## src/rtl/submatrix_load_scheduler_pkg.sv

```systemverilog
// Shared types and defaults for the submatrix load scheduler.
// State encoding is fixed so the state register maps directly onto debug probes.
package submatrix_load_scheduler_pkg;

   localparam int GROUP_W_DEF      = 16;
   localparam int NUM_GROUPS_DEF   = 256;
   localparam int IDX_W_DEF        = 8;
   localparam int FILL_TIMEOUT_DEF = 1024;

   typedef enum logic [2:0] {
      S_IDLE  = 3'd0,
      S_CLEAR = 3'd1,
      S_FILL  = 3'd2,
      S_HOLD  = 3'd3,
      S_DONE  = 3'd4
   } state_e;

endpackage

```

## src/rtl/submatrix_load_scheduler_watchdog.sv

```systemverilog
// Fill watchdog: clearable up-counter that flags when it reaches LIMIT-1.
// It holds at the terminal count until cleared.
module fill_watchdog #(
   parameter int LIMIT = 1024
) (
   input  logic clock,
   input  logic resetN,
   input  logic clear,
   input  logic enable,
   output logic expired
);

   localparam int CW = (LIMIT > 1) ? $clog2(LIMIT) : 1;

   logic [CW-1:0] cnt_q;
   logic [CW-1:0] cnt_d;

   assign expired = (cnt_q == CW'(LIMIT - 1));

   // next count: clear wins, then count up until terminal
   always_comb begin
      cnt_d = cnt_q;
      if (clear) begin
         cnt_d = '0;
      end else if (enable && !expired) begin
         cnt_d = cnt_q + CW'(1);
      end
   end

   // counter register
   always_ff @(posedge clock or negedge resetN) begin
      if (!resetN) begin
         cnt_q <= '0;
      end else begin
         cnt_q <= cnt_d;
      end
   end

endmodule

```

## src/rtl/submatrix_load_scheduler.sv

```systemverilog
// Runs one image pass of the submatrix generator and hands each
// captured group downstream over valid/ready.
module submatrix_load_scheduler
   import submatrix_load_scheduler_pkg::*;
#(
   parameter int GROUP_W      = GROUP_W_DEF,
   parameter int NUM_GROUPS   = NUM_GROUPS_DEF,
   parameter int IDX_W        = IDX_W_DEF,
   parameter int FILL_TIMEOUT = FILL_TIMEOUT_DEF
) (
   input  logic               clock,
   input  logic               resetN,
   input  logic               start,
   input  logic               abort,
   output logic               gen_clear_n,
   output logic               gen_ready,
   input  logic               gen_loaded,
   input  logic [GROUP_W-1:0] gen_elements,
   output logic               out_valid,
   input  logic               out_ready,
   output logic [GROUP_W-1:0] out_data,
   output logic [IDX_W-1:0]   out_index,
   output logic               busy,
   output logic               done,
   output logic               overrun,
   output logic               timeout
);

   localparam logic [IDX_W-1:0] LAST = IDX_W'(NUM_GROUPS - 1);

   state_e             state_q, state_d;
   logic [IDX_W-1:0]   count_q, count_d;
   logic [IDX_W-1:0]   index_q, index_d;
   logic [GROUP_W-1:0] data_q, data_d;
   logic               overrun_q, overrun_d;
   logic               timeout_q, timeout_d;
   logic               wd_clear, wd_en, wd_expired;

   assign wd_en    = (state_q == S_FILL);
   assign wd_clear = (state_q != S_FILL) || gen_loaded;

   fill_watchdog #(
      .LIMIT (FILL_TIMEOUT)
   ) u_watchdog (
      .clock   (clock),
      .resetN  (resetN),
      .clear   (wd_clear),
      .enable  (wd_en),
      .expired (wd_expired)
   );

   // next state, capture and sticky flags; abort overrides the pass
   always_comb begin
      state_d   = state_q;
      count_d   = count_q;
      index_d   = index_q;
      data_d    = data_q;
      overrun_d = overrun_q;
      timeout_d = timeout_q;
      unique case (state_q)
         S_IDLE: begin
            if (start && !abort) begin
               state_d   = S_CLEAR;
               count_d   = '0;
               overrun_d = 1'b0;
               timeout_d = 1'b0;
            end
         end
         S_CLEAR: state_d = S_FILL;
         S_FILL: begin
            if (gen_loaded) begin
               data_d  = gen_elements;
               index_d = count_q;
               state_d = S_HOLD;
            end else if (wd_expired) begin
               timeout_d = 1'b1;
               state_d   = S_IDLE;
            end
         end
         S_HOLD: begin
            if (out_ready) begin
               if (index_q == LAST) begin
                  state_d = S_DONE;
               end else begin
                  count_d = count_q + IDX_W'(1);
                  state_d = S_FILL;
               end
            end
         end
         S_DONE:  state_d = S_IDLE;
         default: state_d = S_IDLE;
      endcase
      if (abort && state_q != S_IDLE) begin
         state_d   = S_IDLE;
         count_d   = count_q;
         index_d   = index_q;
         data_d    = data_q;
         timeout_d = timeout_q;
      end
      if (gen_loaded && state_q != S_FILL) begin
         overrun_d = 1'b1;
      end
   end

   // Moore output decode from the state register
   always_comb begin
      gen_clear_n = 1'b1;
      gen_ready   = 1'b0;
      out_valid   = 1'b0;
      done        = 1'b0;
      busy        = (state_q != S_IDLE);
      unique case (state_q)
         S_CLEAR: gen_clear_n = 1'b0;
         S_FILL:  gen_ready   = 1'b1;
         S_HOLD:  out_valid   = 1'b1;
         S_DONE:  done        = 1'b1;
         default: ;
      endcase
   end

   assign out_data  = data_q;
   assign out_index = index_q;
   assign overrun   = overrun_q;
   assign timeout   = timeout_q;

   // state, capture and flag registers
   always_ff @(posedge clock or negedge resetN) begin
      if (!resetN) begin
         state_q   <= S_IDLE;
         count_q   <= '0;
         index_q   <= '0;
         data_q    <= '0;
         overrun_q <= 1'b0;
         timeout_q <= 1'b0;
      end else begin
         state_q   <= state_d;
         count_q   <= count_d;
         index_q   <= index_d;
         data_q    <= data_d;
         overrun_q <= overrun_d;
         timeout_q <= timeout_d;
      end
   end

endmodule

```

## config.mk

```make
export PLATFORM = ihp-sg13g2
export DESIGN_NAME = submatrix_load_scheduler
export DESIGN_NICKNAME = d
export VERILOG_FILES = /design/src/rtl/submatrix_load_scheduler_pkg.sv /design/src/rtl/submatrix_load_scheduler_watchdog.sv /design/src/rtl/submatrix_load_scheduler.sv
export SDC_FILE = /design/constraint.sdc
export NUM_CORES = 1
export LEC_CHECK = 0
export ABC_AREA = 1
export BUFFER_PORTS_ARGS = -buffer_cell sg13g2_buf_2
export CAP_MARGIN = 20
export CORE_UTILIZATION = 55
export CTS_CLUSTER_DIAMETER = 30
export DETAILED_ROUTE_END_ITERATION = 6
export PLACE_DENSITY = 0.81
export SLEW_MARGIN = 20
export SYNTH_ARGS = -nofsm -noshare
export SYNTH_HDL_FRONTEND = slang
export SYNTH_SLANG_ARGS = --single-unit
```

## constraint.sdc

```tcl
create_clock -name clock -period 2.1 [get_ports clock]
set_input_delay 0.21 -clock clock [delete_from_list [all_inputs] [get_ports clock]]
set_output_delay 0.21 -clock clock [all_outputs]
set_load 0.02 [all_outputs]
```

==> results of run 1 <==
## metrics by stage
stage	worst slack (ns)	hold slack (ns)	instance area, µm²
after detailed placement	0.6729	0.2751	4326
final	0.6438	0.1611	4462
after CTS	0.6553	0.1515	4462
after global placement	0.7520	0.2717	4326
after floorplan	0.8942	0.2615	3803
after global routing	0.4653	0.1513	4462
## layout make-up
type | instances | area, µm²
Clock buffer | 9 | 130.6
Clock inverter | 1 | 5.443
Fill cell | 321 | 2092
Inverter | 30 | 165.1
Multi-Input combinational cell | 127 | 1297
Sequential cell | 47 | 2302
Timing Repair Buffer | 64 | 560.7
## cells in the mapped netlist, drive strengths merged, types with 2 or more instances
cell type / instances / area share, %
nand3: 5 / 1.2
nor3: 7 / 2.1
xnor2: 3 / 1.1
and3: 2 / 0.67
a21oi: 24 / 5.7
mux2: 16 / 7.6
nand4: 3 / 0.86
dfrbpq: 47 / 61
inv: 30 / 4.3
nand2: 26 / 5.5
nand2b: 3 / 0.72
nor2: 18 / 3.5
buf: 4 / 1.0
o21ai: 15 / 3.6
## layer usage
layer / track usage, % / wire length, µm / up-vias
Metal1: - / - / 867
Metal2: 18.63 / 3694 / 702
Metal3: 9.629 / 2629 / 23
Metal4: 0 / 143 / 2
Metal5: 0 / 2 / -
## flip-flops by register name, summed over array words and instances, names as in the netlist
name	flops
out_data	16
u_watchdog.cnt_q	10
count_q	8
out_index	8
state_q	3
overrun	1
timeout	1
## layout by cell type (no fill, tap or decap)
cell,Yosys,routed
sg13g2_a22oi_1,1,1
sg13g2_mux2_1,16,16
sg13g2_a21oi_1,24,24
sg13g2_nor2_1,17,17
sg13g2_a21o_1,1,1
sg13g2_nor3_2,2,2
sg13g2_xor2_1,1,1
sg13g2_nand3_1,5,5
sg13g2_inv_2,1,1
sg13g2_xnor2_1,3,3
sg13g2_and2_1,1,1
sg13g2_nand2_1,20,20
sg13g2_buf_2,1,53
sg13g2_nand2_2,6,6
sg13g2_and3_1,2,2
sg13g2_buf_4,1,9
sg13g2_nor2b_1,1,1
sg13g2_buf_1,2,11
sg13g2_nor2_2,1,1
sg13g2_o21ai_1,15,15
sg13g2_nand4_1,3,3
sg13g2_inv_1,29,30
sg13g2_nand2b_1,3,3
sg13g2_dfrbpq_1,47,47
sg13g2_nor3_1,5,5
## cell families (layout without fill, tap and decap cells)
logic type | count (synthesis) | in the layout | synth area share [%]
AOI/OAI and AO/OA | 41 | 41 | 9.923
and+or+nand+nor | 66 | 66 | 15.03
buffers and inverters | 34 | 104 | 5.344
xor gates and xnor gates | 4 | 4 | 1.527
DFF | 47 | 47 | 60.54
muxes | 16 | 16 | 7.634
## worst max-delay path, stage by stage (launching register included)
cell and delay [ns]:
sg13g2_dfrbpq_1 0.21, sg13g2_nand2_2 0.09, sg13g2_nor3_2 0.15, sg13g2_nand3_1 0.18, sg13g2_nor3_2 0.15, sg13g2_nand3_1 0.16, sg13g2_buf_1 0.17, sg13g2_nand2b_1 0.15
sg13g2_o21ai_1 0.06
## power by group
part / switching [W] / internal [W]
registers: 0.000105 / 0.00160
clock network: 0.000186 / 0.000159
logic: 0.000432 / 0.000313
## worst paths after layout
check	startpoint	endpoint	slack [ns]	depth (start not counted)
worst max register to register	u_watchdog.cnt_q[0]	u_watchdog.cnt_q[6]	0.64	8
max in group asynchronous	resetN	u_watchdog.cnt_q[4]	1.33	3
worst min register to register	count_q[6]	count_q[6]	0.29	2
worst max-delay path	u_watchdog.cnt_q[0]	u_watchdog.cnt_q[6]	0.64	8
min in group asynchronous	resetN	count_q[4]	0.22	1
worst min-delay path	gen_loaded	overrun	0.16	3
==> results.txt, run 1 <==
----------------------------------------------------
[Global routing]
  Initial antenna violation count ... 0
  Gr usage total ... 6.770%
  Largest net degree at the start of global routing ... 9
  Global route total overflow ... 0
  First-pass GRT wire length ... 10.37 mm
  Via count of the first global-routing pass ... 1667

[Worst setup path]
  Startpoint kind of the worst setup timing path ... flip-flop
  Crit Path Class ... reg -> reg
  Critical path endpoint category ... flip-flop
  Signal arrival time at the worst endpoint ... 1.56 ns
  Required time reported for the critical path endpoint ... ~2.2 ns
  Largest fanout of any net on the critical path ... 7

[Floorplanning]
  Die Height ... about 120 µm
  Die outline width ... about 120 µm
  Starting density of the core ... 58.03%
  DIE AREA ... about 0.014 mm²
  CORE AREA ... approximately 0.0066 mm²
  Boundary pin count ... 53
  Count of inserted tapcells ... 0
  Core Rows ... 21

[Clocking]
  Clock tree buffer depth ... 2
  Clk Latency, worst-skew pair ... 0.23 ns
  Clock-pin slew of the registers on the worst-case setup and hold paths ... ~0.05 ns
  Count of instances resized after the clock tree is built ... 0
  Clock root buffer ... sg13g2_buf_4
  Post-CTS repair timing setup buffer count ... 0
  TritonCTS clock tree ... done
  Count of H-tree levels built during CTS ... 3
  Clock buffers created by TritonCTS ... 9
  Number of sinks on the clock net ... 47
  Count of hold buffers inserted by post-cts repair ... 0

[Layout]
  Fraction of layout instances using a drive strength above 1 ... roughly a quarter
  Final nets ... about 300
  Layout Area Growth over Synthesis ... 17.32%
  Number of cells in the finished layout apart from fillers ... approximately 280
  Antenna diodes ... 0
  Utilization after layout ... 68.08%

[STA]
  Final hold violations ... 0
  Final worst clock skew ... between 0.004 and 0.005 ns
  Max-fanout violation count ... 0
  Crit share post-route ... between 60% and 70%
  Setup TNS ... 0 ns
  Setup violators final ... 0
  Minimum period implied by the final worst setup slack ... around 1.5 ns
  Slew HR ... between 80% and 90%
  Unrepaired setup endpoints after global routing ... no
  Max-slew violation count ... 0
  Transition time at the pin with the least slew margin ... approximately 0.26 ns
  Achievable frequency ... just under 700 MHz

[Yosys]
  Syn nets ... 230
  Post-synthesis register bit count ... 47
  Most used DFF post-synth ... sg13g2_dfrbpq_1
  Average cell area after synthesis ... approximately 18 µm²
  Synth Warn # ... 1
  Portion of the post-synthesis area used by sequential elements ... between 60% and 70%
  Synth cell types ... 25
  Cells after synthesis ... roughly 210
  Mapped Area ... around 0.0038 mm²

[Detailed routing]
  Number of remaining DRC errors ... 0
  Number of iterations in the first detailed-routing pass ... 4
  Detailed Route WL ... approximately 6.5 mm
  Vias ... about 1600
  Iteration-0 DRC count of the detailed router ... 110
  WL per Instance ... ~23 µm
  Remaining number of nets flagged by the antenna check after routing ... 0
  Vias/cell ... 5.734

[Place]
  Global placement routability congestion ... between 0.5 and 0.6
  DP Wirelength ... approximately 5.1 mm
  Placed insts ... about 270
  Count of input and output buffers ... 52

[Status]
  Status ... completed

[Power]
  Cell leakage power ... approximately 150 nW
  Total Power Consumption ... approximately 0.0028 W
  Cell area power density ... 626.8 mW/mm²
  Peak supply drop ... 0.006143 V

[Worst hold path]
  Type of the worst min-delay path ... in -> reg

[Job]
  Max-cap violations ... 0

----------------------------------------------------
Power figures use the tool's default switching activity.
==> run 2: changes to the inputs <==
--- a/config.mk
+++ b/config.mk
@@ -8,10 +8,10 @@
 export ABC_AREA = 1
 export BUFFER_PORTS_ARGS = -buffer_cell sg13g2_buf_2
 export CAP_MARGIN = 20
-export CORE_UTILIZATION = 55
+export CORE_UTILIZATION = 48
 export CTS_CLUSTER_DIAMETER = 30
 export DETAILED_ROUTE_END_ITERATION = 6
-export PLACE_DENSITY = 0.81
+export PLACE_DENSITY = 0.75
 export SLEW_MARGIN = 20
 export SYNTH_ARGS = -nofsm -noshare
 export SYNTH_HDL_FRONTEND = slang
==> constraint.sdc (replaced) <==
create_clock -name clock -period 1.25 [get_ports clock]
set_input_delay 0.125 -clock clock [delete_from_list [all_inputs] [get_ports clock]]
set_output_delay 0.125 -clock clock [all_outputs]
set_load 0.02 [all_outputs]
==> results.txt, run 2 (same netlist as run 1, synthesis figures left out) <==
----------------------------------------------------
[Floorplanning]
  Boundary pin count ... 53
  Count of inserted tapcells ... 0
  Starting density of the core ... about half
  CORE AREA ... 0.007679 mm²
  Die outline width ... around 120 µm
  DIE AREA ... approximately 0.015 mm²
  Die Height ... 124.0 µm
  Core Rows ... 23

[Place]
  DP Wirelength ... 5.408 mm
  Count of input and output buffers ... 52
  Global placement routability congestion ... a little over 0.5
  Post-place instance area ... around 0.0044 mm²

[Layout]
  Seq. cell area ... about 0.0023 mm²
  Multi-input combinational cell area ... between 0.001 and 0.0015 mm²
  Layout Area Growth over Synthesis ... 23.76%
  Commonest non-fill, non-tap cell in the layout ... sg13g2_buf_2
  Fraction of layout instances using a drive strength above 1 ... between 30% and 40%
  Design Area, Final ... between 0.004 and 0.005 mm²
  Antenna diodes ... 0
  Flip-flop count of the largest register after layout ... 16
  Final nets ... 322
  Number of fill cells in the layout ... ~400
  Most frequent cells in the layout ... sg13g2_buf_2, sg13g2_dfrbpq_1, sg13g2_inv_1, sg13g2_buf_1, sg13g2_a21oi_1

[STA]
  Final worst clock skew ... 0.003906 ns
  Setup violators final ... 1
  Minimum period implied by the final worst setup slack ... about 1.3 ns
  Achievable frequency ... 798.7 MHz
  Final WS setup ... -0.002086 ns
  Crit share post-route ... 100.2%
  Max-slew violation count ... 0
  Max-fanout violation count ... 0
  Final hold violations ... 0
  Unrepaired setup endpoints after global routing ... yes
  Transition time at the pin with the least slew margin ... 0.2840 ns
  Slew HR ... 88.67%

[Detailed routing]
  Vias ... 1656
  WL per Instance ... around 24 µm
  Number of iterations in the first detailed-routing pass ... 4
  Number of remaining DRC errors ... 0
  Iteration-0 DRC count of the detailed router ... 93
  Remaining number of nets flagged by the antenna check after routing ... 0
  Vias/cell ... about 5.5
  Detailed Route WL ... 7.092 mm

[Worst setup path]
  Startpoint kind of the worst setup timing path ... flip-flop
  Delay of the slowest cell on the worst path ... approximately 0.20 ns
  Crit Path Class ... reg -> reg
  Largest fanout of any net on the critical path ... 4
  Sum of buffers and inverters on the critical path ... 1
  Startpoint of the worst register-to-register path ... u_watchdog.cnt_q[0]
  Critical path endpoint category ... flip-flop
  Crit path max-delay cell type ... sg13g2_dfrbpq_2
  Delay-heaviest family, CP ... simple AND/OR/NAND/NOR gates
  Launching element of the worst setup path ... u_watchdog.cnt_q[0]
  Required time reported for the critical path endpoint ... about 1.4 ns
  Signal arrival time at the worst endpoint ... approximately 1.4 ns
  Ordered list of cells on the worst path ... nand2_2 > nor3_2 > nand3_1 > nor3_2 > nand3_1 > buf_4 > nand2_2 > nand4_1 > a21oi_1

[Clocking]
  Clock root buffer ... sg13g2_buf_4
  Clock-pin slew of the registers on the worst-case setup and hold paths ... roughly 0.050 ns
  Count of hold buffers inserted by post-cts repair ... 0
  Clock buffers created by TritonCTS ... 9
  Number of sinks on the clock net ... 47
  Clk Latency, worst-skew pair ... ~0.23 ns
  TritonCTS clock tree ... done
  Count of H-tree levels built during CTS ... 3
  Clock tree buffer depth ... 2

[Power]
  Cell area power density ... 1024 mW/mm²
  Cell leakage power ... ~210 nW
  Total Power Consumption ... between 0.004 and 0.005 W
  Peak supply drop ... 0.009170 V

[Status]
  Status ... finished with violations
  Violated checks ... setup timing

[Global routing]
  Gr usage total ... under 10%
  Largest net degree at the start of global routing ... 9
  Initial antenna violation count ... 0
  First-pass GRT wire length ... approximately 11 mm
  Global route total overflow ... 0
  Via count of the first global-routing pass ... 1785

[Job]
  Max-cap violations ... 0

[Worst hold path]
  Hold Path Origin ... gen_elements[15]
  Type of the worst min-delay path ... in -> reg

----------------------------------------------------
## run 2: timing repair
item / 4_1_cts / 5_1_grt
setup endpoints to repair: 3 / 45
resized for setup: 0 / 19
setup buffers: 3 / 4
pin swaps: 1 / 6
gates cloned: 0 / 0
## run 2: where the power goes
group / total (W) / switching (W) / internal, W
logic: 0.00138 / 0.000793 / 0.000586
clock network: 0.000581 / 0.000314 / 0.000267
registers: 0.00286 / 0.000168 / 0.00269
## run 2: per-layer routing
| metal | part of all wire, % | routed length [µm] | track usage [%] |
|---|---|---|---|
| Metal2 | 59 | 4174 | 17.50 |
| Metal4 | 1.4 | 100 | 0 |
| Metal3 | 40 | 2817 | 9.538 |
| Metal5 | 0 | 0 | 0 |
## run 2: metrics by stage
stage | cells | hold WS [ns] | util (%) | setup TNS [ns] | setup slack (ns)
floorplan | 208 | 0.2220 | - | 0 | 0.04418
detailed placement | 282 | 0.2811 | 57.92 | -0.006740 | -0.006303
global placement | 282 | 0.2729 | 57.92 | 0 | 0.07010
global route | 299 | 0.05447 | 61.29 | -0.1734 | -0.05996
CTS | 295 | 0.06843 | 60.02 | 0 | 0.007436
finish | 299 | 0.07946 | 61.29 | -0.002086 | -0.002086
## run 2: cell type report
cell class                 count  area share, %
sequential                    47          49.07
multi-input combinational    127          28.60
timing repair buffer          85          15.88
inverter                      30          3.547
clock buffer                   9          2.776
clock inverter                 1         0.1157
## run 2: worst reg2reg max path, stage delays in order, from the launching register on
cell and delay, ns:
sg13g2_dfrbpq_2 0.20, sg13g2_nand2_2 0.06, sg13g2_nor3_2 0.11, sg13g2_nand3_1 0.14, sg13g2_nor3_2 0.12, sg13g2_nand3_1 0.12
sg13g2_buf_4 0.11, sg13g2_nand2_2 0.03, sg13g2_nand4_1 0.14, sg13g2_a21oi_1 0.10
## run 2: worst paths after layout
path / end / slack [ns] / depth (start not counted)
setup / recovery: timeout / -0.002 / 9
hold / removal: out_data[15] / 0.08 / 2
setup reg to reg: timeout / -0.002 / 9
hold reg to reg: count_q[6] / 0.29 / 2
max in group asynchronous: out_data[13] / 0.71 / 3
min in group asynchronous: out_index[5] / 0.12 / 1
==> run 3: changes to the inputs <==
--- a/config.mk
+++ b/config.mk
@@ -8,10 +8,10 @@
 export ABC_AREA = 1
 export BUFFER_PORTS_ARGS = -buffer_cell sg13g2_buf_2
 export CAP_MARGIN = 20
-export CORE_UTILIZATION = 48
+export CORE_UTILIZATION = 55
 export CTS_CLUSTER_DIAMETER = 30
 export DETAILED_ROUTE_END_ITERATION = 6
-export PLACE_DENSITY = 0.75
+export PLACE_DENSITY = 0.81
 export SLEW_MARGIN = 20
 export SYNTH_ARGS = -nofsm -noshare
 export SYNTH_HDL_FRONTEND = slang
==> constraint.sdc (replaced) <==
create_clock -name clock -period 1.5 [get_ports clock]
set_input_delay 0.15 -clock clock [delete_from_list [all_inputs] [get_ports clock]]
set_output_delay 0.15 -clock clock [all_outputs]
set_load 0.02 [all_outputs]
==> results.txt, run 3 (same netlist as run 1, synthesis figures left out) <==
----------------------------------------------------
[Status]
  Status ... completed

[Floorplanning]
  Die outline width ... between 100 and 150 µm
  DIE AREA ... roughly 0.014 mm²
  Count of inserted tapcells ... 0
  Starting density of the core ... about three fifths
  Core Rows ... 21
  Die Height ... between 100 and 150 µm
  Boundary pin count ... 53
  CORE AREA ... between 0.006 and 0.007 mm²

[Worst setup path]
  Critical path endpoint category ... flip-flop
  Crit Path Class ... reg -> reg
  Sum of buffers and inverters on the critical path ... 0
  Largest fanout of any net on the critical path ... 4
  Most prevalent standard cell on the critical path ... sg13g2_nand2_2
  Ordered list of cells on the worst path ... nand2_2 > nor3_2 > nand3_1 > nor3_2 > nand3_1 > nand2_2 > nand2_2 > nand2_2 > nand3_1 > nand2_1
  Delay of the slowest cell on the worst path ... around 0.21 ns
  Crit path max-delay cell type ... sg13g2_dfrbpq_1
  Delay-heaviest family, CP ... simple AND/OR/NAND/NOR gates
  Signal arrival time at the worst endpoint ... ~1.5 ns
  Startpoint kind of the worst setup timing path ... flip-flop
  Required time reported for the critical path endpoint ... between 1.5 and 2 ns

[Detailed routing]
  Vias/cell ... ~5.5
  Vias ... approximately 1600
  Detailed Route WL ... roughly 6.4 mm
  Number of remaining DRC errors ... 0
  Remaining number of nets flagged by the antenna check after routing ... 0
  Iteration-0 DRC count of the detailed router ... 57
  WL per Instance ... 22.53 µm
  Number of iterations in the first detailed-routing pass ... 4

[Layout]
  Commonest non-fill, non-tap cell in the layout ... sg13g2_buf_2
  Utilization after layout ... just under 70%
  Design Area, Final ... 0.004525 mm²
  Flip-flop count of the largest register after layout ... 16
  Most frequent cells in the layout ... sg13g2_buf_2, sg13g2_dfrbpq_1, sg13g2_inv_1, sg13g2_a21oi_1, sg13g2_nand2_1
  Number of fill cells in the layout ... roughly 320
  Fraction of layout instances using a drive strength above 1 ... between 20% and 30%
  Layout Area Growth over Synthesis ... 18.99%
  Antenna diodes ... 0
  Final nets ... 309

[STA]
  Transition time at the pin with the least slew margin ... 0.2455 ns
  Setup violators final ... 0
  Crit share post-route ... approximately 94%
  Final worst clock skew ... about 0.0046 ns
  Slew HR ... between 90% and 100%
  Achievable frequency ... a little over 700 MHz
  Minimum period implied by the final worst setup slack ... around 1.4 ns
  Max-slew violation count ... 0
  Final hold violations ... 0
  Max-fanout violation count ... 0

[Clocking]
  Clock-pin slew of the registers on the worst-case setup and hold paths ... around 0.04 ns
  TritonCTS clock tree ... done
  Number of sinks on the clock net ... 47
  Count of H-tree levels built during CTS ... 3
  Clock root buffer ... sg13g2_buf_4
  Clock tree buffer depth ... 2
  Count of hold buffers inserted by post-cts repair ... 0
  Clk Latency, worst-skew pair ... between 0.2 and 0.25 ns
  Clock buffers created by TritonCTS ... 9

[Power]
  Peak supply drop ... between 0.01 and 0.015 V
  Register share of total power ... between 60% and 70%
  Proportion of power drawn by combinational gates ... about a quarter
  Power dissipated by switching net loads ... around 0.00099 W
  Internal power ... ~0.0029 W
  Cell area power density ... between 800 and 900 mW/mm²
  Net switching share of the total power ... 25.45%
  Cell leakage power ... roughly 150 nW
  Part of the total power dissipated in the clock network ... 12.2%

[Global routing]
  First-pass GRT wire length ... about 10 mm
  Gr usage total ... approximately 6.5%
  Via count of the first global-routing pass ... between 1500 and 2000
  Largest net degree at the start of global routing ... 9
  Global route total overflow ... 0
  Initial antenna violation count ... 0

[Job]
  Max-cap violations ... 0

[Place]
  DP Wirelength ... 5.173 mm
  Global placement routability congestion ... approximately 0.5
  Post-place instance area ... 0.004353 mm²
  Count of input and output buffers ... 52

[Worst hold path]
  Type of the worst min-delay path ... in -> reg

----------------------------------------------------
run 3: cell count changes in the layout (fill, tap and decap cells not counted), sizes merged:
| cell | before | now |
|---|---|---|
| buf | 94 | 81 |
run 3: path summary, 6_finish.rpt:
| path | from | endpoint | slack, ns | depth (start not counted) |
|---|---|---|---|---|
| max | u_watchdog.cnt_q[0] | state_q[0] | 0.09 | 10 |
| min | gen_loaded | overrun | 0.11 | 3 |
| max reg2reg | u_watchdog.cnt_q[0] | state_q[0] | 0.09 | 10 |
| min reg2reg | count_q[6] | count_q[6] | 0.29 | 2 |
| max in group asynchronous | resetN | count_q[3] | 0.90 | 3 |
| min in group asynchronous | resetN | count_q[4] | 0.14 | 1 |
run 3: final cells by class:
| type | instances | area, µm² | area share, % |
|---|---|---|---|
| flip-flops and latches | 47 | 2302 | 50.88 |
| clock inverters | 1 | 5.443 | 0.1203 |
| repair buffers | 72 | 624.2 | 13.79 |
| inverters | 30 | 165.1 | 3.649 |
| clock buffers | 9 | 130.6 | 2.887 |
| multi-input cells | 127 | 1297 | 28.67 |
run 3: worst reg2reg max path: cells and delay by family (launching register included):
kind | cells | stage delay [ns]
and+or+nand+nor | 10 | 1.09
DFF | 1 | 0.21
run 3: power by group through the flow:
stage | registers, W | clock network [W] | logic [W]
2_1_floorplan | 0.00257 | 0 | 0.000438
3_5_place_dp | 0.00241 | 0 | 0.00107
4_1_cts | 0.00239 | 0.000487 | 0.00107
6_report | 0.00239 | 0.000475 | 0.00104
3_3_place_gp | 0.00240 | 0 | 0.00105
5_1_grt | 0.00243 | 0.000529 | 0.00115
run 3: metrics by stage:
stage	setup slack, ns	TNS (ns)	cells	hold WS [ns]	total power (W)
CTS	0.05975	0	281	0.09945	0.003949
detailed placement	0.09066	0	271	0.2772	0.003481
global placement	0.2004	0	271	0.2699	0.003449
global route	-0.01108	-0.01108	286	0.09434	0.004107
floorplan	0.2942	0	208	0.2470	0.003009
finish	0.09167	0	286	0.1115	0.003907
run 3: per-layer routing:
| metal | vias to the layer above | global-route usage (%) | part of all wire [%] | wire, µm |
|---|---|---|---|---|
| Metal5 | - | 0 | 0 | 0 |
| Metal4 | 0 | 0 | 1.3 | 83 |
| Metal3 | 20 | 9.475 | 40 | 2556 |
| Metal2 | 670 | 17.81 | 59 | 3804 |
| Metal1 | 878 | - | - | - |
run 3: what timing repair did:
action | in CTS | in global routing
resized for setup | 0 | 0
endpoints found under the setup margin | 0 | 12
setup buffers | 0 | 5
